This run uses the ASAP7 PDK with modified .lib files. The gates' delay, capacitance and power values were changed, so the results differ from those of the original ASAP7. The other PDK files (.lef, .gds, wire RC) are unchanged.

## config.mk

```make
export PLATFORM = asap7
export DESIGN_NAME = key_led_ctrl
export DESIGN_NICKNAME = d
export VERILOG_FILES = /design/src/rtl/led_pkg.sv /design/src/rtl/key_debounce.sv /design/src/rtl/key_led_ctrl.sv
export SDC_FILE = /design/constraint.sdc
export NUM_CORES = 1
export LEC_CHECK = 0
export BUFFER_PORTS_ARGS = -buffer_cell BUFx2_ASAP7_75t_R
export CAP_MARGIN = 5
export CELL_PAD_IN_SITES_DETAIL_PLACEMENT = 1
export CELL_PAD_IN_SITES_GLOBAL_PLACEMENT = 2
export CORE_UTILIZATION = 43
export CORNER = WC
export DETAILED_ROUTE_END_ITERATION = 8
export GPL_TIMING_DRIVEN = 0
export PLACE_DENSITY = 0.88
export SLEW_MARGIN = 30
export SYNTH_ARGS = -nofsm -noshare
export SYNTH_HDL_FRONTEND = slang
export SYNTH_HIERARCHICAL = 1
export SYNTH_MINIMUM_KEEP_SIZE = 0
export SYNTH_SLANG_ARGS = --single-unit
export WC_NLDM_LIB_FILES = /design/modified/asap7sc7p5t_AO_RVT_SS_nldm_211120.lib /design/modified/asap7sc7p5t_INVBUF_RVT_SS_nldm_220122.lib /design/modified/asap7sc7p5t_OA_RVT_SS_nldm_211120.lib /design/modified/asap7sc7p5t_SIMPLE_RVT_SS_nldm_211120.lib /design/modified/asap7sc7p5t_SEQ_RVT_SS_nldm_220123.lib
```

## constraint.sdc

```tcl
# times in ps, capacitances in fF
create_clock -name clk -period 825 [get_ports clk]
set_clock_uncertainty 15 [all_clocks]
set_input_delay 165 -clock clk [delete_from_list [all_inputs] [get_ports clk]]
set_output_delay 165 -clock clk [all_outputs]
set_load 1 [all_outputs]
```

## src/rtl/led_pkg.sv

```systemverilog
// Shared definitions for the key/LED front end: LED mode encoding and
// a ceiling-log2 helper used to size the debounce and blink counters.
package led_pkg;

    typedef enum logic [1:0] {
        MODE_OFF    = 2'd0,
        MODE_STEADY = 2'd1,
        MODE_SLOW   = 2'd2,
        MODE_FAST   = 2'd3
    } led_mode_e;

    // Bits needed to hold 0..value-1; never less than 1 so tiny counts still get a flop.
    function automatic int unsigned clog2(input int unsigned value);
        int unsigned width;
        width = 1;
        while ((64'd1 << width) < 64'(value)) width++;
        return width;
    endfunction

endpackage

```

## src/rtl/key_debounce.sv

```systemverilog
// Single key channel: 2-flop synchroniser, debounce counter, stable level
// register and a one-cycle pulse on an accepted press (stable 1 -> 0).
module key_debounce
    import led_pkg::*;
#(
    parameter int unsigned DEBOUNCE_CYC = 2560
) (
    input  logic clk,
    input  logic rst_n,
    input  logic key_i,
    output logic stable_o,
    output logic flag_o
);

    localparam int unsigned    CW       = clog2(DEBOUNCE_CYC);
    localparam logic [CW-1:0]  CNT_LAST = CW'(DEBOUNCE_CYC - 1);

    logic          sync1_q, sync2_q;
    logic          stable_q, stable_d;
    logic          flag_q;
    logic [CW-1:0] cnt_q, cnt_d;

    // Count while the synced level disagrees with the stable level; any agreement clears.
    always_comb begin
        stable_d = stable_q;
        cnt_d    = '0;
        if (sync2_q != stable_q) begin
            if (cnt_q == CNT_LAST) begin
                stable_d = sync2_q;
            end else begin
                cnt_d = cnt_q + 1'b1;
            end
        end
    end

    // Synchroniser, debounce state and press pulse registers.
    always_ff @(posedge clk or negedge rst_n) begin
        if (!rst_n) begin
            sync1_q  <= 1'b1;
            sync2_q  <= 1'b1;
            stable_q <= 1'b1;
            cnt_q    <= '0;
            flag_q   <= 1'b0;
        end else begin
            sync1_q  <= key_i;
            sync2_q  <= sync1_q;
            stable_q <= stable_d;
            cnt_q    <= cnt_d;
            flag_q   <= stable_q & ~stable_d;
        end
    end

    assign stable_o = stable_q;
    assign flag_o   = flag_q;

endmodule

```

## src/rtl/key_led_ctrl.sv

```systemverilog
// Key/LED front end: NUM_KEYS debounced channels, LED mode FSM driven by
// ch0 (on/off) and ch1 (mode step), and a blink generator for the LED.
module key_led_ctrl
    import led_pkg::*;
#(
    parameter int unsigned NUM_KEYS       = 2,
    parameter int unsigned DEBOUNCE_CYC   = 2560,
    parameter int unsigned BLINK_HALF     = 32000,
    parameter bit          LED_ACTIVE_LOW = 1'b0
) (
    input  logic                clk,
    input  logic                rst_n,
    input  logic [NUM_KEYS-1:0] key,
    output logic [NUM_KEYS-1:0] key_stable,
    output logic [NUM_KEYS-1:0] key_flag,
    output logic [1:0]          led_mode,
    output logic                led
);

    localparam int unsigned   BW        = clog2(BLINK_HALF);
    localparam logic [BW-1:0] SLOW_LAST = BW'(BLINK_HALF - 1);
    localparam logic [BW-1:0] FAST_LAST = BW'(BLINK_HALF / 4 - 1);

    for (genvar i = 0; i < NUM_KEYS; i++) begin : g_key
        key_debounce #(
            .DEBOUNCE_CYC(DEBOUNCE_CYC)
        ) u_debounce (
            .clk     (clk),
            .rst_n   (rst_n),
            .key_i   (key[i]),
            .stable_o(key_stable[i]),
            .flag_o  (key_flag[i])
        );
    end

    led_mode_e     mode_q, mode_d;
    logic [BW-1:0] blink_cnt_q;
    logic [BW-1:0] half_last;
    logic          led_q;

    // Next mode: ch0 has priority and toggles OFF/on; ch1 steps the on-modes only.
    always_comb begin
        mode_d = mode_q;
        if (key_flag[0]) begin
            mode_d = (mode_q == MODE_OFF) ? MODE_STEADY : MODE_OFF;
        end else if (key_flag[1]) begin
            case (mode_q)
                MODE_STEADY: mode_d = MODE_SLOW;
                MODE_SLOW:   mode_d = MODE_FAST;
                MODE_FAST:   mode_d = MODE_STEADY;
                default:     mode_d = MODE_OFF;
            endcase
        end
    end

    // Last blink count for the mode being entered or held.
    always_comb begin
        half_last = (mode_d == MODE_FAST) ? FAST_LAST : SLOW_LAST;
    end

    // Mode register, blink counter and logical LED, all registered together.
    always_ff @(posedge clk or negedge rst_n) begin
        if (!rst_n) begin
            mode_q      <= MODE_OFF;
            blink_cnt_q <= '0;
            led_q       <= 1'b0;
        end else begin
            mode_q <= mode_d;
            case (mode_d)
                MODE_OFF: begin
                    blink_cnt_q <= '0;
                    led_q       <= 1'b0;
                end
                MODE_STEADY: begin
                    blink_cnt_q <= '0;
                    led_q       <= 1'b1;
                end
                default: begin
                    if (mode_d != mode_q) begin
                        blink_cnt_q <= '0;
                        led_q       <= 1'b1;
                    end else if (blink_cnt_q == half_last) begin
                        blink_cnt_q <= '0;
                        led_q       <= ~led_q;
                    end else begin
                        blink_cnt_q <= blink_cnt_q + 1'b1;
                    end
                end
            endcase
        end
    end

    assign led_mode = mode_q;
    assign led      = led_q ^ LED_ACTIVE_LOW;

endmodule

```

## asap7_excerpts/config.mk

```make
# Excerpt of asap7/config.mk
# The design's config.mk overrides what is set with ?=.
export DONT_USE_CELLS          = *x1p*_ASAP7* *xp*_ASAP7*
export DONT_USE_CELLS          += SDF* ICG*
export MIN_ROUTING_LAYER       ?= M2
export MIN_CLK_ROUTING_LAYER   ?= M4
export MAX_ROUTING_LAYER       ?= M7
```

## asap7_excerpts/tech.lef

```lef
# Excerpt of asap7/lef/asap7_tech_1x_201209.lef
LAYER M2
  TYPE ROUTING ;
  DIRECTION HORIZONTAL ;
  WIDTH 0.018 ;
  PITCH 0.045 0.036 ;
END M2
LAYER M3
  TYPE ROUTING ;
  DIRECTION VERTICAL ;
  PITCH 0.036 ;
  WIDTH 0.018 ;
END M3
LAYER M4
  TYPE ROUTING ;
  DIRECTION HORIZONTAL ;
  PITCH 0.048 ;
  WIDTH 0.024 ;
END M4
LAYER M5
  TYPE ROUTING ;
  DIRECTION VERTICAL ;
  PITCH 0.048 ;
  WIDTH 0.024 ;
END M5
LAYER M6
  TYPE ROUTING ;
  DIRECTION HORIZONTAL ;
  PITCH 0.064 ;
  WIDTH 0.032 ;
END M6
LAYER M7
  TYPE ROUTING ;
  DIRECTION VERTICAL ;
  PITCH 0.064 ;
  WIDTH 0.032 ;
  TYPE ROUTING ;
  DIRECTION VERTICAL ;
END M7
# Excerpt of asap7/lef/asap7sc7p5t_28_R_1x_220121a.lef
SITE asap7sc7p5t
  CLASS CORE ;
  SIZE 0.054 BY 0.270 ;
END asap7sc7p5t
```

## asap7_excerpts/setRC.tcl

```tcl
# Excerpt of asap7/setRC.tcl
# kohm/um and fF/um, for estimates until the routed wires are extracted.
set_layer_rc -layer M2 -resistance 4.62311E-02 -capacitance 1.84542E-01
set_layer_rc -layer M3 -resistance 3.63251E-02 -capacitance 1.53955E-01
set_layer_rc -layer M4 -resistance 2.03083E-02 -capacitance 1.89434E-01
set_layer_rc -layer M5 -resistance 1.93005E-02 -capacitance 1.71593E-01
set_layer_rc -layer M6 -resistance 1.18619E-02 -capacitance 1.76146E-01
set_layer_rc -layer M7 -resistance 1.25311E-02 -capacitance 1.47030E-01
set_wire_rc -signal -resistance 3.23151E-02 -capacitance 1.73323E-01
set_wire_rc -clock -resistance 5.13971E-02 -capacitance 1.44549E-01
```

## asap7_excerpts/modified/cells.lib

```liberty
/* modified .lib (not the original values) */
/* Excerpt of the modified library that the flow read. Cells: for some kinds of gate, the type with
   the most total area after synthesis of run 1. It also covers part of the worst setup path after
   layout of run 1. Some of that path's arcs have their delay table, with only the index points near
   the path's slews and loads. Where several tables fit an arc's edges, the slowest sets its delay;
   tables that set no delay on this path are left out. Further tables are examples, with their first
   few index points only. Units and nominal conditions, the same in each file, are given once.
   Everything else is left out. */
/* /design/modified/asap7sc7p5t_AO_RVT_SS_nldm_211120.lib (modified) */
library (asap7sc7p5t_AO_RVT_SS_nldm_211120) {
  delay_model : table_lookup;
  capacitive_load_unit (1,ff);
  leakage_power_unit : "1pW";
  time_unit : "1ps";
  voltage_unit : "1V";
  input_threshold_pct_fall : 50;
  input_threshold_pct_rise : 50;
  nom_voltage : 0.63;
  output_threshold_pct_fall : 50;
  output_threshold_pct_rise : 50;
  slew_lower_threshold_pct_fall : 10;
  slew_lower_threshold_pct_rise : 10;
  slew_upper_threshold_pct_fall : 90;
  slew_upper_threshold_pct_rise : 90;
  lu_table_template (delay_template_7x7_x1) {
    variable_1 : input_net_transition;
    variable_2 : total_output_net_capacitance;
  }
  cell (AOI21x1_ASAP7_75t_R) {
    area : 0.11664;
    leakage_power () {
      value : 832.034;
    }
    pin (Y) {
      direction : output;
      function : "(!A1 * !B) + (!A2 * !B)";
      timing () {
        related_pin : "A1";
        timing_sense : negative_unate;
        timing_type : combinational;
        cell_rise (delay_template_7x7_x1) {
          index_1 ("5, 10, 20");
          index_2 ("0.36, 0.72, 1.44");
          values ( \
            "12.8876, 15.5179, 20.5823", \
            "14.1597, 16.8092, 21.9469", \
            "16.5672, 19.346, 24.5108" \
          );
        }
      }
    }
    pin (A1) {
      direction : input;
      capacitance : 1.09122;
    }
    pin (A2) {
      direction : input;
      capacitance : 0.938473;
    }
    pin (B) {
      direction : input;
      capacitance : 1.13033;
    }
  }
}
/* /design/modified/asap7sc7p5t_INVBUF_RVT_SS_nldm_220122.lib (modified) */
library (asap7sc7p5t_INVBUF_RVT_SS_nldm_211120) {
  lu_table_template (delay_template_7x7_x1) {
    variable_1 : input_net_transition;
    variable_2 : total_output_net_capacitance;
  }
  cell (BUFx2_ASAP7_75t_R) {
    area : 0.0729;
    leakage_power () {
      value : 1074.96;
    }
    pin (Y) {
      direction : output;
      function : "A";
    }
    pin (A) {
      direction : input;
      capacitance : 0.46598;
    }
  }
  cell (BUFx3_ASAP7_75t_R) {
    area : 0.08748;
    pin (Y) {
      direction : output;
      function : "A";
      timing () {
        related_pin : "A";
        timing_sense : positive_unate;
        timing_type : combinational;
        cell_fall (delay_template_7x7_x1) {
          index_1 ("10, 20, 40");
          index_2 ("1.44, 2.88, 5.76, 11.52");
          values ( \
            "27.7536, 31.3094, 37.2317, 47.7238", \
            "31.5907, 35.1501, 41.0869, 51.5877", \
            "38.8912, 42.4235, 48.3826, 58.8791" \
          );
        }
      }
    }
    pin (A) {
      direction : input;
      capacitance : 0.54069;
    }
  }
  cell (INVx1_ASAP7_75t_R) {
    area : 0.04374;
    leakage_power () {
      value : 594.013;
    }
    pin (Y) {
      direction : output;
      function : "!A";
      timing () {
        related_pin : "A";
        timing_sense : negative_unate;
        timing_type : combinational;
        cell_rise (delay_template_7x7_x1) {
          index_1 ("5, 10");
          index_2 ("0.72, 1.44, 2.88");
          values ( \
            "12.8175, 18.8641, 30.8035", \
            "15.1001, 21.1884, 33.1415" \
          );
        }
      }
    }
    pin (A) {
      direction : input;
      capacitance : 0.44565;
    }
  }
}
/* /design/modified/asap7sc7p5t_OA_RVT_SS_nldm_211120.lib (modified) */
library (asap7sc7p5t_OA_RVT_SS_nldm_211120) {
  lu_table_template (delay_template_7x7_x1) {
    variable_1 : input_net_transition;
    variable_2 : total_output_net_capacitance;
  }
  cell (OAI21x1_ASAP7_75t_R) {
    area : 0.11664;
    leakage_power () {
      value : 1050.07;
    }
    pin (Y) {
      direction : output;
      function : "(!A1 * !A2) + (!B)";
      timing () {
        related_pin : "A1";
        timing_sense : negative_unate;
        timing_type : combinational;
        cell_rise (delay_template_7x7_x1) {
          index_1 ("5, 10, 20");
          index_2 ("0.72, 1.44");
          values ( \
            "16.3211, 21.3714", \
            "17.8447, 22.8711", \
            "21.1123, 26.1512" \
          );
        }
      }
    }
    pin (A1) {
      direction : input;
      capacitance : 0.915134;
    }
    pin (A2) {
      direction : input;
      capacitance : 0.778187;
    }
    pin (B) {
      direction : input;
      capacitance : 1.03913;
    }
  }
}
/* /design/modified/asap7sc7p5t_SIMPLE_RVT_SS_nldm_211120.lib (modified) */
library (asap7sc7p5t_SIMPLE_RVT_SS_nldm_211120) {
  lu_table_template (delay_template_7x7_x1) {
    variable_1 : input_net_transition;
    variable_2 : total_output_net_capacitance;
  }
  power_lut_template (power_template_7x7_x1) {
    variable_1 : input_transition_time;
    variable_2 : total_output_net_capacitance;
  }
  cell (AND2x4_ASAP7_75t_R) {
    area : 0.1458;
    pin (Y) {
      direction : output;
      function : "(A * B)";
      timing () {
        related_pin : "B";
        timing_sense : positive_unate;
        timing_type : combinational;
        cell_rise (delay_template_7x7_x1) {
          index_1 ("20, 40");
          index_2 ("2.88, 5.76");
          values ( \
            "49.464, 58.2058", \
            "59.0749, 67.7996" \
          );
        }
      }
    }
    pin (A) {
      direction : input;
      capacitance : 0.800363;
    }
    pin (B) {
      direction : input;
      capacitance : 0.768493;
    }
  }
  cell (AND3x1_ASAP7_75t_R) {
    area : 0.08748;
    leakage_power () {
      value : 844.368;
    }
    pin (Y) {
      direction : output;
      function : "(A * B * C)";
      internal_power () {
        related_pin : "C";
        rise_power (power_template_7x7_x1) {
          index_1 ("5, 10, 20");
          index_2 ("0.72, 1.44");
          values ( \
            "0.107425, 0.111417", \
            "0.104862, 0.108765", \
            "0.101291, 0.104947" \
          );
        }
      }
    }
    pin (A) {
      direction : input;
      capacitance : 0.460881;
    }
    pin (B) {
      direction : input;
      capacitance : 0.429352;
    }
    pin (C) {
      direction : input;
      capacitance : 0.428688;
    }
  }
  cell (NAND2x1_ASAP7_75t_R) {
    area : 0.08748;
    leakage_power () {
      value : 469.154;
    }
    pin (Y) {
      direction : output;
      function : "(!A) + (!B)";
      timing () {
        related_pin : "A";
        timing_sense : negative_unate;
        timing_type : combinational;
        cell_rise (delay_template_7x7_x1) {
          index_1 ("5, 10");
          index_2 ("0.72, 1.44");
          values ( \
            "18.7193, 24.6549", \
            "20.7755, 26.7621" \
          );
        }
      }
    }
    pin (A) {
      direction : input;
      capacitance : 1.00814;
    }
    pin (B) {
      direction : input;
      capacitance : 1.00764;
    }
  }
  cell (NOR2x1_ASAP7_75t_R) {
    area : 0.08748;
    leakage_power () {
      value : 635.689;
    }
    pin (Y) {
      direction : output;
      function : "(!A * !B)";
      timing () {
        related_pin : "A";
        timing_sense : negative_unate;
        timing_type : combinational;
        cell_rise (delay_template_7x7_x1) {
          index_1 ("5, 10, 20");
          index_2 ("0.72, 1.44, 2.88");
          values ( \
            "18.8253, 25.103, 37.5212", \
            "21.0287, 27.3529, 39.8222", \
            "24.843, 31.2144, 43.7596" \
          );
        }
      }
    }
    pin (A) {
      direction : input;
      capacitance : 0.921401;
    }
    pin (B) {
      direction : input;
      capacitance : 0.936541;
    }
  }
  cell (OR3x1_ASAP7_75t_R) {
    area : 0.08748;
    leakage_power () {
      value : 480.696;
    }
    pin (Y) {
      direction : output;
      function : "(A) + (B) + (C)";
      timing () {
        related_pin : "C";
        timing_sense : positive_unate;
        timing_type : combinational;
        cell_fall (delay_template_7x7_x1) {
          index_1 ("20, 40");
          index_2 ("1.44, 2.88");
          values ( \
            "66.8359, 78.4826", \
            "71.5639, 83.1708" \
          );
        }
      }
    }
    pin (A) {
      direction : input;
      capacitance : 0.483278;
    }
    pin (B) {
      direction : input;
      capacitance : 0.449595;
    }
    pin (C) {
      direction : input;
      capacitance : 0.450053;
    }
  }
  cell (TIEHIx1_ASAP7_75t_R) {
    area : 0.04374;
    leakage_power () {
      value : 0.58683;
    }
    pin (H) {
      direction : output;
      function : "1";
    }
  }
  cell (XOR2x2_ASAP7_75t_R) {
    area : 0.16038;
    leakage_power () {
      value : 2304.07;
    }
    pin (Y) {
      direction : output;
      function : "(A * !B) + (!A * B)";
      timing () {
        related_pin : "B";
        timing_sense : negative_unate;
        timing_type : combinational;
        when : "A";
        cell_rise (delay_template_7x7_x1) {
          index_1 ("20, 40, 80");
          index_2 ("1.44, 2.88");
          values ( \
            "87.9313, 97.8034", \
            "98.8899, 108.735", \
            "115.233, 125.053" \
          );
        }
      }
      internal_power () {
        related_pin : "B";
        when : "!A";
        rise_power (power_template_7x7_x1) {
          index_1 ("5, 10, 20");
          index_2 ("1.44, 2.88");
          values ( \
            "0.153406, 0.158099", \
            "0.152464, 0.156968", \
            "0.151191, 0.155515" \
          );
        }
      }
    }
    pin (A) {
      direction : input;
      capacitance : 0.779475;
    }
    pin (B) {
      direction : input;
      capacitance : 0.829064;
    }
  }
}
/* /design/modified/asap7sc7p5t_SEQ_RVT_SS_nldm_220123.lib (modified) */
library (asap7sc7p5t_SEQ_RVT_SS_nldm_220123) {
  lu_table_template (delay_template_7x7) {
    variable_1 : input_net_transition;
    variable_2 : total_output_net_capacitance;
  }
  power_lut_template (passive_power_template_7x1) {
    variable_1 : input_transition_time;
  }
  cell (DFFASRHQNx1_ASAP7_75t_R) {
    area : 0.37908;
    leakage_power () {
      value : 1601.76;
    }
    pin (QN) {
      direction : output;
      function : "IQN";
      timing () {
        related_pin : "CLK";
        timing_sense : non_unate;
        timing_type : rising_edge;
        cell_fall (delay_template_7x7) {
          index_1 ("40, 80, 160");
          index_2 ("2.88, 5.76, 11.52");
          values ( \
            "153.578, 180.679, 223.865", \
            "168.168, 195.297, 238.49", \
            "188.839, 215.972, 259.191" \
          );
        }
      }
    }
    pin (CLK) {
      direction : input;
      capacitance : 0.368885;
      internal_power () {
        when : "(!D * !RESETN * !SETN * !QN)";
        rise_power (passive_power_template_7x1) {
          index_1 ("5, 10");
          values ( \
            "0.208023, 0.206482" \
          );
        }
      }
    }
    pin (D) {
      direction : input;
      capacitance : 0.448639;
    }
    pin (RESETN) {
      direction : input;
      capacitance : 0.598421;
    }
    pin (SETN) {
      direction : input;
      capacitance : 0.872448;
    }
    ff (IQN,IQNN) {
      clear : "!SETN";
      clocked_on : "CLK";
      next_state : "!D";
      preset : "!RESETN";
    }
  }
}
```

(results with the modified .lib)
Word-level counts from Yosys, hierarchy flattened
Cells that the tools add are included.
{"block": "classes", "addsub": 3, "n_eq_ne": 11, "muxes": 19, "n_bitwise": 5, "n_reduce_logical": 4}
{"op": "$mux 15", "n": 4}
{"op": "$mux 12", "n": 4}
{"op": "$add 12x1->12 const B", "n": 2}
{"op": "$eq 12x12->1 const B", "n": 2}
{"op": "$add 15x1->15 const B", "n": 1}
{"op": "$eq 15x15->1", "n": 1}
{"op": "$mux 1", "n": 7}
{"op": "$eq 2x2->1 const B", "n": 3}
{"op": "$pmux 2 s3", "n": 1}
{"op": "$eq 2x1->1 const B", "n": 2}
{"op": "$logic_not 2->1", "n": 2}
{"op": "$mux 2", "n": 2}
{"op": "$reduce_bool 4->1", "n": 1}
{"op": "$not 1->1", "n": 3}
{"op": "$and 1x1->1", "n": 2}
{"op": "$ne 1x1->1", "n": 2}
{"op": "$ne 2x2->1", "n": 1}
{"op": "$pmux 1 s2", "n": 1}
{"op": "$reduce_or 2->1", "n": 1}
{"block": "word_totals", "ff_bits": 50, "in_bits": 4, "output_inout_bits": 7, "wordCells": 55}

Logic depth before layout (Yosys ltp)
Gate-level depths: netlist of run 1.
{"block": "depth", "depth_word": 10, "mapped_depth": 8, "mapped_depth_nobuf": 6}

Cells and area by module
The synthesis of run 1 kept the hierarchy.
{"mod": "key_debounce", "instances": 2, "cells_per_inst": 69, "area_per_inst_um2": 11.081, "seq_area_each_um2": 6.065}
{"mod": "key_led_ctrl", "instances": 1, "cells_per_inst": 92, "area_per_inst_um2": 13.720, "seq_area_each_um2": 6.823}

Worst setup path after synthesis of run 1
OpenSTA, ideal clock, no wires.
{"block": "synth_path", "path_type": "flip-flop to flip-flop", "startpoint": "register blink_cnt_q[0]", "endpoint": "register blink_cnt_q[12]", "setup_ps": 46.2, "arrival_ps": 624.5, "required_ps": 763.8, "slack_ps": 139.3, "path_stages_with_launch": 8, "n_path_buf": 2, "period_less_slack_ps": 685.7, "path_cell_list": "DFFASRHQNx1 > OR5x1 > BUFx3 > OR5x1 > BUFx3 > OR3x1 > XOR2x2 > AND2x4"}
{"block": "synth_via", "elab_chain_len": 4, "word_cells_on_any_way": 5, "classes_between": "add/sub: 1; eq/ne: 1; mux: 3"}
{"item": "start: declaration", "line": "key_led_ctrl.sv:37", "text": "logic [BW-1:0] blink_cnt_q;"}
{"item": "start signal: assignment", "line": "key_led_ctrl.sv:86", "text": "blink_cnt_q <= blink_cnt_q + 1'b1;"}
{"item": "$add 15x1->15 or $eq 15x15->1 (tied branches)", "line": "key_led_ctrl.sv:86, key_led_ctrl.sv:82"}
{"item": "$mux 15 (*)", "line": "key_led_ctrl.sv:82", "text": "end else if (blink_cnt_q == half_last) begin"}
{"item": "$mux 15 (*)", "line": "key_led_ctrl.sv:79", "text": "if (mode_d != mode_q) begin"}
{"item": "$mux 15 (*)", "line": "key_led_ctrl.sv:69", "text": "case (mode_d)"}
Mark *: on every way between the ends. The rest lies on a longest branch, timed or not.
A chain may end at the register's enable or synchronous reset.

Final worst setup path of run 1
Same ends and word-level chain as after synthesis.

The excerpt's cells in the synthesized netlist of run 1
{"lib_cell": "DFFASRHQNx1", "n": 50, "area_um2": 18.954}
{"lib_cell": "AND3x1", "n": 26, "area_um2": 2.274}
{"lib_cell": "XOR2x2", "n": 13, "area_um2": 2.085}
{"lib_cell": "OR3x1", "n": 17, "area_um2": 1.487}
{"lib_cell": "NAND2x1", "n": 15, "area_um2": 1.312}
{"lib_cell": "OAI21x1", "n": 9, "area_um2": 1.050}
{"lib_cell": "INVx1", "n": 22, "area_um2": 0.962}
{"lib_cell": "AND2x4", "n": 5, "area_um2": 0.729}
{"lib_cell": "AOI21x1", "n": 5, "area_um2": 0.583}
{"lib_cell": "NOR2x1", "n": 6, "area_um2": 0.525}
{"lib_cell": "BUFx2", "n": 6, "area_um2": 0.437}
{"lib_cell": "BUFx3", "n": 2, "area_um2": 0.175}
{"lib_cell": "TIEHIx1", "n": 3, "area_um2": 0.131}
{"lib_cell": "types not in the excerpt (10)", "n": 51, "area_um2": 5.176}
{"lib_cell": "total", "n": 230, "area_um2": 35.881}

Worst setup path after layout of run 1, arc by arc
With extracted wires. A load is pins plus wire; the timer also models wire resistance, so a delay can differ from the table's value at that load.
{"block": "layout_path_start", "path_type": "flip-flop to flip-flop", "launch_clock_arrival_ps": 83.1}
{"lib_cell": "DFFASRHQNx1", "pins": "CLK->QN", "edge_in_out": "rise->fall", "input_wire_delay_ps": 0.0, "input_slew_ps": 61.1, "fanout": 5, "output_load_fF": 3.24, "arc_delay_ps": 164.6, "out_arrival_ps": 247.6}
{"lib_cell": "OR5x1", "pins": "D->Y", "edge_in_out": "fall->fall", "input_wire_delay_ps": 0.2, "input_slew_ps": 84.7, "fanout": 1, "output_load_fF": 0.66, "arc_delay_ps": 105.1, "out_arrival_ps": 352.9}
{"lib_cell": "BUFx3", "pins": "A->Y", "edge_in_out": "fall->fall", "input_wire_delay_ps": 0.1, "input_slew_ps": 33.0, "fanout": 7, "output_load_fF": 4.63, "arc_delay_ps": 43.2, "out_arrival_ps": 396.2}
{"lib_cell": "OR5x1", "pins": "D->Y", "edge_in_out": "fall->fall", "input_wire_delay_ps": 0.7, "input_slew_ps": 25.4, "fanout": 1, "output_load_fF": 0.57, "arc_delay_ps": 93.0, "out_arrival_ps": 489.8}
{"lib_cell": "BUFx3", "pins": "A->Y", "edge_in_out": "fall->fall", "input_wire_delay_ps": 0.0, "input_slew_ps": 32.3, "fanout": 7, "output_load_fF": 5.03, "arc_delay_ps": 43.7, "out_arrival_ps": 533.5}
{"lib_cell": "OR3x1", "pins": "C->Y", "edge_in_out": "fall->fall", "input_wire_delay_ps": 0.9, "input_slew_ps": 26.9, "fanout": 3, "output_load_fF": 2.38, "arc_delay_ps": 76.0, "out_arrival_ps": 610.4}
{"lib_cell": "XOR2x2", "pins": "B->Y", "edge_in_out": "fall->rise", "input_wire_delay_ps": 0.3, "input_slew_ps": 48.6, "fanout": 1, "output_load_fF": 0.88, "arc_delay_ps": 98.5, "out_arrival_ps": 709.1}
{"lib_cell": "AND2x4", "pins": "B->Y", "edge_in_out": "rise->rise", "input_wire_delay_ps": 0.1, "input_slew_ps": 28.3, "fanout": 1, "output_load_fF": 0.49, "arc_delay_ps": 46.2, "out_arrival_ps": 755.4}
{"block": "layout_path_end", "arrival_ps": 755.5, "required_ps": 868.9, "slack_ps": 113.4}

(results with the modified .lib)
==> impl_results.md, run 1 <==
* Worst hold-check path type: in -> async
* Ys flop type: DFFASRHQNx1
* Logic pwr share at 9.1%
* Post-synthesis adder-cell area fraction at 0%
* GRT Total Usage at 5.99%
* CP max FO at 7
* Switching Power at 0.0000186 W
* Yosys warnings at 34
* Number of synthesized register bits at 50
* P_int at 0.0000410 W
* Largest family of logic cells by synthesized area: simple AND/OR/NAND/NOR gates
* Setup WS pre-CTS at 116 ps
* Synthesized area at 35.9 sq um
* CTS sink count at 50
* Max H-tree Level at 2
* Pin count of the biggest net entering global routing at 22
* Headroom to the max-slew limit at 64.4%
* Post-synth ARST share at 100%
* RSZ-0062 raised after global routing: false
* # rows at 33
* Sequential area share after synthesis at 52.8%
* Peak VDD IR at 0.481 mV
* Via count at 2231
* Root buffer cell: BUFx2
* Multi-input logic area at 15.2 sq um
* Dpl hpwl at 411 microns
* Final Critical Period at 712 ps
* Leak pwr at 218 nW
* CTS tree: done
* Final hold vios at 0
* Die W at 11.1 microns
* WP data arrival at 755 ps
* Clk network pwr share at 35.6%
* First-pass GRT wire length at 982 microns
* Placer Congestion at 0.528
* Worst setup SP type: register
* DRC Markers at 0
* Period utilization at 86.2%
* Mapped Avg Cell Area at 0.156 sq um
* Number of buffers created by CTS at 5
* Via density at 6.16
* Register-to-Register Path Depth at 7
* M3 WL at 295 microns
* Setup slack after layout at 113 ps
* P&R area growth vs syn at 15.9%
* PD cells at 1440 nW/um^2
* Reg clk slew, reported paths at 61 ps
* Least-Margin Pin Slew at 114 ps
* Sw Ratio at 31.1%
* Critical Path End Type: register
* Final nets at 300
* Vias in the first global route at 2174
* DRT iter0 DRCs at 80
* Routed Antenna Nets at 0
* Starting density of the core at 44.4%
* Fill cells at 539
* Status: complete, no violations
* Antenna cells at 0
* Critical path class: reg -> reg
* I/O Buffers at 10
* Top Ports at 11
* Max Cap Viol at 0
* Max Fclk at 1.41 GHz
* Xor and xnor area share after synthesis at 6.70%
* WL/cell at 1.54 microns
* Compound-cell area share of the yosys netlist at 7.72%
* Maximum clock path buffer count at 2
* Post-CTS Setup Inserts at 0
* DR pass1 iterations at 2
* Library cells used by synthesis at 23
* Slowest stage delay, CP at 165 ps
* Sequential share of power at 55.3%
* Sum Neg Setup Slack at 0 ps
* Dpl cells at 355
* Worst skew pair latency at 83 ps
* Die Height at 11.1 microns
* Critical-path cell list: OR5x1, BUFx3, OR5x1, BUFx3, OR3x1, XOR2x2, AND2x4
* Slowest cell on the critical path: DFFASRHQNx1
* Gates resized, CTS repair at 0
* Simple-Gate Fraction of Synth Area at 28.0%
* Total die area at 124 sq um
* Gr ovfl total at 0
* CP Data Required Time at 869 ps
* Cells after Synth at 230
* Max-slew violation total from the final report at 0
* Reg2Reg Setup Slack at 113 ps
* Final non-filler cell total at 362
* Post-CTS Hold Fix Bufs at 0
* Final hold slack at 35.6 ps
* Layout Utilization at 51.4%
* M4 wire length at 23 microns
* Flip-flop and latch area at 19.0 sq um
* Worst reg2reg path startpoint: blink_cnt_q[0]
* Share of cells above drive strength 1 at 22.6%
* WL final at 559 microns
* RR Endpoint: blink_cnt_q[12]
* Final setup violation count at 0
* M2 WL at 230 microns
* Core ar. at 80.8 sq um
==> flip-flops by register name, indices dropped and copies added (netlist names) <==
signal / count
led_mode: 2
g_key.u_debounce/stable_o: 2
g_key.u_debounce/cnt_q: 24
g_key.u_debounce/sync1_q: 2
g_key.u_debounce/sync2_q: 2
g_key.u_debounce/flag_o: 2
blink_cnt_q: 15
led: 1
==> per-layer routing <==
metal / share of wire (%) / global-route usage, % / vias to the layer above
M1: - / - / 858
M5: 1.8 / 1.53 / 0
M4: 4.1 / 1.53 / 11
M7: 0 / 0 / -
M2: 41 / 13.2 / 1311
M6: 0 / 0 / 0
M3: 53 / 12.8 / 51
==> cell usage in the layout, fill, tap and decap left out, drive strengths merged <==
master      n
NAND2      15
OAI21       9
BUF        25
AND4        8
AOI21       5
AND2       14
AO21        5
XOR2       13
AO221       1
AND3       26
OR5         6
DFFASRHQN  50
NOR2        6
OA21        2
OA211       3
OR4         7
INV        24
TIEHI      50
XNOR2       2
OR3        17
OR2         8
==> cell families (layout without fill, tap and decap cells) <==
family,after synthesis,after routing
and+or+nand+nor,107,107
buffers and inverters,30,49
AOI/OAI and AO/OA,25,25
xor gates and xnor gates,15,15
other,3,50
DFF,50,50
==> power by group through the flow <==
stage	Sequential, W	Combinational, W	Clock, W
floorplan	0.0000340	0.00000325	0
global placement	0.0000342	0.00000462	0
detailed placement	0.0000341	0.00000546	0
CTS	0.0000331	0.00000546	0.0000221
global route	0.0000331	0.00000589	0.0000237
finish	0.0000331	0.00000547	0.0000213
==> worst max path at each step <==
stage | end | from | cells past startpoint | slack, ps
after floorplan | blink_cnt_q[12] | blink_cnt_q[0] | 7 | 139
after global placement | blink_cnt_q[12] | blink_cnt_q[0] | 7 | 118
after detailed placement | blink_cnt_q[12] | blink_cnt_q[0] | 7 | 116
after CTS | blink_cnt_q[12] | blink_cnt_q[0] | 7 | 112
after global routing | blink_cnt_q[12] | blink_cnt_q[0] | 7 | 99
final | blink_cnt_q[12] | blink_cnt_q[0] | 7 | 113
==> final cells by class <==
cell class                      count  share of cell area [%]
Multi-Input combinational cell    147                    36.6
Sequential cell                    50                    45.6
Timing Repair Buffer               12                    3.05
Clock buffer                        5                   0.877
Buffer                              8                    1.47
Tie cell                           50                    5.26
Clock inverter                      2                   0.210
Inverter                           22                    2.31
Tap cell                           66                    4.63
==> critical path: cells and delay by family, from the launching register on <==
family | cells | cell delay, ps
simple gates | 4 | 320
flops | 1 | 165
xor+xnor | 1 | 99
buf+inv | 2 | 87
==> cells in the mapped netlist, types with 3 or more instances <==
| master | n | area share (%) |
|---|---|---|
| OR4x1 | 7 | 2.0 |
| TIEHIx1 | 3 | 0.37 |
| AND2x4 | 5 | 2.0 |
| NOR2x1 | 6 | 1.5 |
| AO21x1 | 5 | 1.2 |
| AND2x2 | 9 | 2.2 |
| AND4x1 | 8 | 2.3 |
| OAI21x1 | 9 | 2.9 |
| NAND2x1 | 15 | 3.7 |
| OR3x1 | 17 | 4.1 |
| DFFASRHQNx1 | 50 | 53 |
| OA211x2 | 3 | 0.98 |
| INVx1 | 22 | 2.7 |
| OR5x1 | 6 | 2.0 |
| AND3x1 | 26 | 6.3 |
| OR2x2 | 8 | 2.0 |
| AOI21x1 | 5 | 1.6 |
| XOR2x2 | 13 | 5.8 |
| BUFx2 | 6 | 1.2 |
==> through the flow <==
| stage | area [sq um] | total power, W |
|---|---|---|
| after floorplan | 37.9 | 0.0000373 |
| after global placement | 40.6 | 0.0000388 |
| after detailed placement | 41.1 | 0.0000396 |
| after CTS | 41.6 | 0.0000607 |
| after global routing | 41.6 | 0.0000627 |
| final | 41.6 | 0.0000598 |
(Power assumes the default switching activity.)
==> run 2, diff against run 1 <==
- CORE_MARGIN: default -> 1.2
- PLACE_DENSITY: 0.88 -> default
- PLACE_DENSITY_LB_ADDON: default -> 0.1
(results with the modified .lib)
==> run 2 against run 1 <==
Net effect: register-to-register slack lost 2 ps; routed wire length shrank 0.72%; clock power up 44%; die area up 7.3%; sequential share of layout area shrank 0.33 points; total power rose by 16%; design area up 0.74%; count of clock-buffer cells in the layout up 2; utilization increased by 0.38 points; maximum frequency down 0.34%; flip-flop and latch count did not move; worst setup slack got worse by 2.4 ps.
==> impl_results.md, run 2 (synthesis gave the netlist of run 1 again) <==
* First-pass GRT wire length at 971 microns (-1.1%)
* Sum Neg Setup Slack at 0 ps (unchanged)
* Routed Antenna Nets at 0 (unchanged)
* CTS sink count at 50 (unchanged)
* PD cells at 1650 nW/um^2 (+15%)
* Largest regs: g_key.u_debounce/cnt_q: 24 flops, blink_cnt_q: 15 flops
* Gates resized, CTS repair at 0 (unchanged)
* Fin area at 41.9 sq um (+0.74%)
* Total die area at 133 sq um (+7.3%)
* Via count at 2229 (-0.090%)
* Die W at 11.5 microns (+3.6%)
* Largest Register: g_key.u_debounce/cnt_q
* CTS tree: done
* Antenna cells at 0 (unchanged)
* Status: complete, no violations
* Critical Path End Type: register
* Root buffer cell: BUFx2
* Maximum clock path buffer count at 2 (unchanged)
* Reg clk slew, reported paths at 65 ps (+4 ps)
* Final setup violation count at 0 (unchanged)
* Slowest stage delay, CP at 166 ps (+2 ps)
* Vias in the first global route at 2102 (-3.3%)
* WL final at 555 microns (-0.72%)
* GRT Total Usage at 5.37% (-0.62 points)
* WP data arrival at 759 ps (+4 ps)
* Crit path buf inv count at 2 (unchanged)
* Worst hold-check path type: in -> async
* Final hold slack at 29.2 ps (-6.45 ps)
* Gr ovfl total at 0 (unchanged)
* CP top delay family: simple AND/OR/NAND/NOR gates
* Flip-flop and latch area at 19.0 sq um (unchanged)
* Max H-tree Level at 2 (unchanged)
* Post-CTS Hold Fix Bufs at 0 (unchanged)
* Pin count of the biggest net entering global routing at 16 (-27%)
* Fill cells at 545 (+1.1%)
* Max Cap Viol at 0 (unchanged)
* Worst setup SP type: register
* # rows at 33 (unchanged)
* Starting density of the core at 44.4% (unchanged)
* Max-slew violation total from the final report at 0 (unchanged)
* RSZ-0062 raised after global routing: false
* Multi-input logic area at 15.2 sq um (unchanged)
* Share of cells above drive strength 1 at 23.5% (+0.85 points)
* Post-CTS Setup Inserts at 0 (unchanged)
* Critical-path cell list: OR5x1, BUFx3, OR5x1, BUFx3, OR3x1, XOR2x2, AND2x4
* Die Height at 11.5 microns (+3.6%)
* Leak pwr at 222 nW (+1.5%)
* Placer Congestion at 0.516 (-2.3%)
* Final Critical Period at 714 ps (+2.41 ps)
* P&R area growth vs syn at 16.7%
* Final hold vios at 0 (unchanged)
* Number of buffers created by CTS at 5 (unchanged)
* Critical path class: reg -> reg
* Overall power at 0.0000692 W (+16%)
* Max FFs per register at 24 (unchanged)
* Headroom to the max-slew limit at 63.9% (-0.54 points)
* Least-Margin Pin Slew at 116 ps (+1.74 ps)
* DRC Markers at 0 (unchanged)
* Period utilization at 86.5% (+0.29 points)
* CP Data Required Time at 871 ps (+2 ps)
* Core ar. at 80.8 sq um (unchanged)
* DRT iter0 DRCs at 43 (-46%)
* DR pass1 iterations at 2 (unchanged)
* Layout Utilization at 51.8% (+0.38 points)
* Via density at 6.12 (-0.64%)
* CP max FO at 7 (unchanged)
* Worst skew pair latency at 85 ps (+2 ps)
* Slowest cell on the critical path: DFFASRHQNx1
* Max Fclk at 1.40 GHz (-0.34%)
* WL/cell at 1.52 microns (-1.3%)
* Peak VDD IR at 0.645 mV (+34%)
* Most frequent cells in the layout: DFFASRHQNx1, TIEHIx1, AND3x1
* I/O Buffers at 10 (unchanged)
* Area post-placement at 41.1 sq um (about the same)
* Top Ports at 11 (unchanged)
* Final nets at 301 (+0.33%)
* Dpl hpwl at 409 microns (-0.61%)
-- run 2: changes by cell type in the layout (fill, tap and decap cells not counted) --
cell     change
BUFx10       +2
BUFx12f      -2
BUFx6f       +2
BUFx8        +1
INVx1        -1
-- run 2: final cells by class --
class,instances,share of cell area (%)
Tie cell,50,5.22
Buffer,8,1.46
Sequential cell,50,45.2
Tap cell,66,4.59
Multi-Input combinational cell,147,36.3
Timing Repair Buffer,13,2.96
Clock buffer,7,1.78
Clock inverter,1,0.104
Inverter,22,2.30
-- run 2: worst paths after layout --
kind                                             startpoint                           to  slack, ps  depth (start not counted)
worst max-delay path                         blink_cnt_q[0]              blink_cnt_q[12]        111                          7
worst min-delay path                                  rst_n                  led_mode[0]         29                          1
worst max register to register               blink_cnt_q[0]              blink_cnt_q[12]        111                          7
worst min register to register  g_key[0].u_debounce/sync1_q  g_key[0].u_debounce/sync2_q         69                          1
max in group asynchronous                             rst_n  g_key[0].u_debounce/sync2_q        572                          4
min in group clk                                     key[0]  g_key[0].u_debounce/sync1_q         42                          1
-- run 2: where the power goes --
part	internal, W	switching, W	leakage [nW]
clock	0.0000152	0.0000155	7.28
combinational	0.00000223	0.00000295	177
sequential	0.0000322	0.000000807	37.6
total	0.0000496	0.0000193	222
-- run 2: worst register-to-register path, stage delays in order (launching register included) --
cell	delay (ps)
DFFASRHQNx1	166
OR5x1	107
BUFx3	44
OR5x1	93
BUFx3	44
OR3x1	76
XOR2x2	99
AND2x4	46
-- run 2: stage by stage --
step	std cells	worst slack (ps)
floorplan	277	139
global placement	353	116
detailed placement	356	114
CTS	364	110
global route	364	93.0
finish	364	111
-- run 2: routing by layer --
layer	GRT usage (%)	part of all wire (%)	wire, microns	vias to the layer above
M7	0	0	0	-
M6	0	0	0	0
M5	1.29	1.3	7	0
M4	1.61	4.5	25	9
M3	10.4	49	273	47
M2	12.9	45	248	1312
M1	-	-	-	861
==> run 3, diff against run 2 <==
- CELL_PAD_IN_SITES_DETAIL_PLACEMENT: 1 -> default
- CELL_PAD_IN_SITES_GLOBAL_PLACEMENT: 2 -> default
- CORE_UTILIZATION: 43 -> 50
- PLACE_DENSITY: default -> 0.69
- PLACE_DENSITY_LB_ADDON: 0.1 -> default
(results with the modified .lib)
==> run 3 against run 2 <==
Net effect: design area decreased by 0.49%; worst setup slack gained 0.88 ps; highest routed layer unchanged; total power decreased by 0.62%; flip-flop and latch count unchanged; critical path type unchanged; combinational power is 0.9% lower; die area shrank 11%; sequential power hardly changed; final cell count shrank 1.9%; critical endpoint unchanged.
==> impl_results.md, run 3 (synthesis gave the netlist of run 1 again) <==
* Status: complete, no violations
* Slowest cell on the critical path: DFFASRHQNx1
* Via count at 2201 (-1.3%)
* Share of cells above drive strength 1 at 23.2% (-0.26 points)
* Max-slew violation total from the final report at 0 (unchanged)
* Period utilization at 86.4% (-0.11 points)
* Pin count of the biggest net entering global routing at 22 (+6)
* Routed Antenna Nets at 0 (unchanged)
* Post-CTS Hold Fix Bufs at 0 (unchanged)
* Die W at 10.9 microns (-5.7%)
* Max Fclk at 1.40 GHz (+0.12%)
* Number of buffers created by CTS at 5 (unchanged)
* DR pass1 iterations at 3 (+1)
* Worst setup SP type: register
* PD cells at 1650 nW/um^2 (-0.14%)
* CP Data Required Time at 871 ps (about the same)
* RR Endpoint: blink_cnt_q[12]
* Largest regs: g_key.u_debounce/cnt_q: 24 flops, blink_cnt_q: 15 flops
* CTS tree: done
* Worst hold-check path type: in -> async
* Switching Power at 0.0000189 W (-2.1%)
* Crit path to: blink_cnt_q[12]
* P&R area growth vs syn at 16.2%
* Most frequent cells in the layout: DFFASRHQNx1, TIEHIx1, AND3x1
* Logic pwr share at 7.7% (about the same)
* Maximum clock path buffer count at 2 (unchanged)
* CTS sink count at 50 (unchanged)
* RSZ-0062 raised after global routing: false
* Headroom to the max-slew limit at 64.5% (+0.66 points)
* Peak VDD IR at 0.705 mV (+9.4%)
* Via density at 6.17 (+0.68%)
* Largest Register: g_key.u_debounce/cnt_q
* Critical Path End Type: register
* Final hold vios at 0 (unchanged)
* Final Critical Period at 713 ps (-0.885 ps)
* WL/cell at 1.44 microns (-5.8%)
* GRT Total Usage at 5.72% (+0.35 points)
* DRT iter0 DRCs at 73 (+70%)
* Sw Ratio at 27.5% (-0.40 points)
* Worst reg2reg path startpoint: blink_cnt_q[0]
* # rows at 30 (-9.1%)
* Antenna cells at 0 (unchanged)
* Gates resized, CTS repair at 0 (unchanged)
* I/O Buffers at 10 (unchanged)
* Final nets at 300 (-0.33%)
* Total die area at 118 sq um (-11%)
* Critical-path cell list: OR5x1, BUFx3, OR5x1, BUFx3, OR3x1, XOR2x2, AND2x4
* Reg2Reg Setup Slack at 112 ps (about the same)
* Worst setup startpoint: blink_cnt_q[0]
* Least-Margin Pin Slew at 114 ps (-2.11 ps)
* Max FFs per register at 24 (unchanged)
* Sum Neg Setup Slack at 0 ps (unchanged)
* Sequential share of power at 48.1% (+0.3 points)
* Max H-tree Level at 2 (unchanged)
* Fin area at 41.7 sq um (-0.49%)
* Vias in the first global route at 2008 (-4.5%)
* Register-to-Register Path Depth at 7 (unchanged)
* Worst skew pair latency at 86 ps (about the same)
* Critical path class: reg -> reg
* P_int at 0.0000496 W (about the same)
* Reg clk slew, reported paths at 65 ps (about the same)
* WP data arrival at 759 ps (about the same)
* Top Ports at 11 (unchanged)
* Placer Congestion at 0.518 (+0.39%)
* Slowest stage delay, CP at 166 ps (about the same)
* Post-CTS Setup Inserts at 0 (unchanged)
* Starting density of the core at 52.6% (+8.2 points)
* Final setup violation count at 0 (unchanged)
* Leak pwr at 222 nW (unchanged)
* Dpl hpwl at 377 microns (-7.8%)
* Root buffer cell: BUFx2
* Core ar. at 68.2 sq um (-16%)
* First-pass GRT wire length at 917 microns (-5.6%)
* Max Cap Viol at 0 (unchanged)
* Area post-placement at 40.9 sq um (-0.50%)
* Die Height at 10.9 microns (-5.7%)
* WL final at 513 microns (-7.6%)
* CP max FO at 7 (unchanged)
* DRC Markers at 0 (unchanged)
* Clk network pwr share at 44.2% (-0.2 points)
* Gr ovfl total at 0 (unchanged)
run 3: cell type report:
cell class                      instances  area [sq um]
Buffer                                  8         0.612
Clock buffer                            7         0.744
Clock inverter                          1        0.0437
Fill cell                             383          26.6
Inverter                               22         0.962
Multi-Input combinational cell        147          15.2
Sequential cell                        50          19.0
Tap cell                               60          1.75
Tie cell                               50          2.19
Timing Repair Buffer                   12          1.21
run 3: worst min path at each step:
| stage | slack, ps | cells after the start | end | start |
|---|---|---|---|---|
| after floorplan | 74 | 1 | g_key[0].u_debounce/sync2_q | g_key[0].u_debounce/sync1_q |
| after global placement | 77 | 1 | g_key[0].u_debounce/sync2_q | g_key[0].u_debounce/sync1_q |
| after detailed placement | 78 | 1 | g_key[0].u_debounce/sync2_q | g_key[0].u_debounce/sync1_q |
| after CTS | 29 | 1 | blink_cnt_q[5] | rst_n |
| after global routing | 25 | 1 | g_key[0].u_debounce/cnt_q[2] | rst_n |
| final | 34 | 1 | blink_cnt_q[5] | rst_n |
run 3: power by group through the flow:
| stage | clock (W) | combinational, W | sequential [W] |
|---|---|---|---|
| floorplan | 0 | 0.00000325 | 0.0000340 |
| global placement | 0 | 0.00000458 | 0.0000342 |
| detailed placement | 0 | 0.00000531 | 0.0000342 |
| CTS | 0.0000311 | 0.00000531 | 0.0000331 |
| global route | 0.0000325 | 0.00000576 | 0.0000332 |
| finish | 0.0000304 | 0.00000531 | 0.0000331 |
run 3: stage by stage:
stage	worst slack [ps]	hold slack, ps	total power (W)	std cells	utilization, %
after global routing	91.2	24.5	0.0000714	357	61.1
final	112	34.0	0.0000687	357	61.1
after CTS	112	29.0	0.0000694	357	61.1
after floorplan	139	74.4	0.0000373	277	-
after global placement	118	77.0	0.0000387	347	59.2
after detailed placement	118	78.5	0.0000395	349	59.9
run 3: per-layer routing:
metal	share of wire, %	routed length [microns]	global-route usage [%]
M2	43	221	13.8
M3	49	249	10.9
M4	6.2	32	1.66
M5	1.9	10	1.58
M6	0	0	0
M7	0	0	0
run 3: critical path, delay by kind of cell (launching register included):
family / cells / cell delay (ps)
buffers and inverters: 2 / 88
and+or+nand+nor: 4 / 321
DFF: 1 / 166
xor gates and xnor gates: 1 / 98
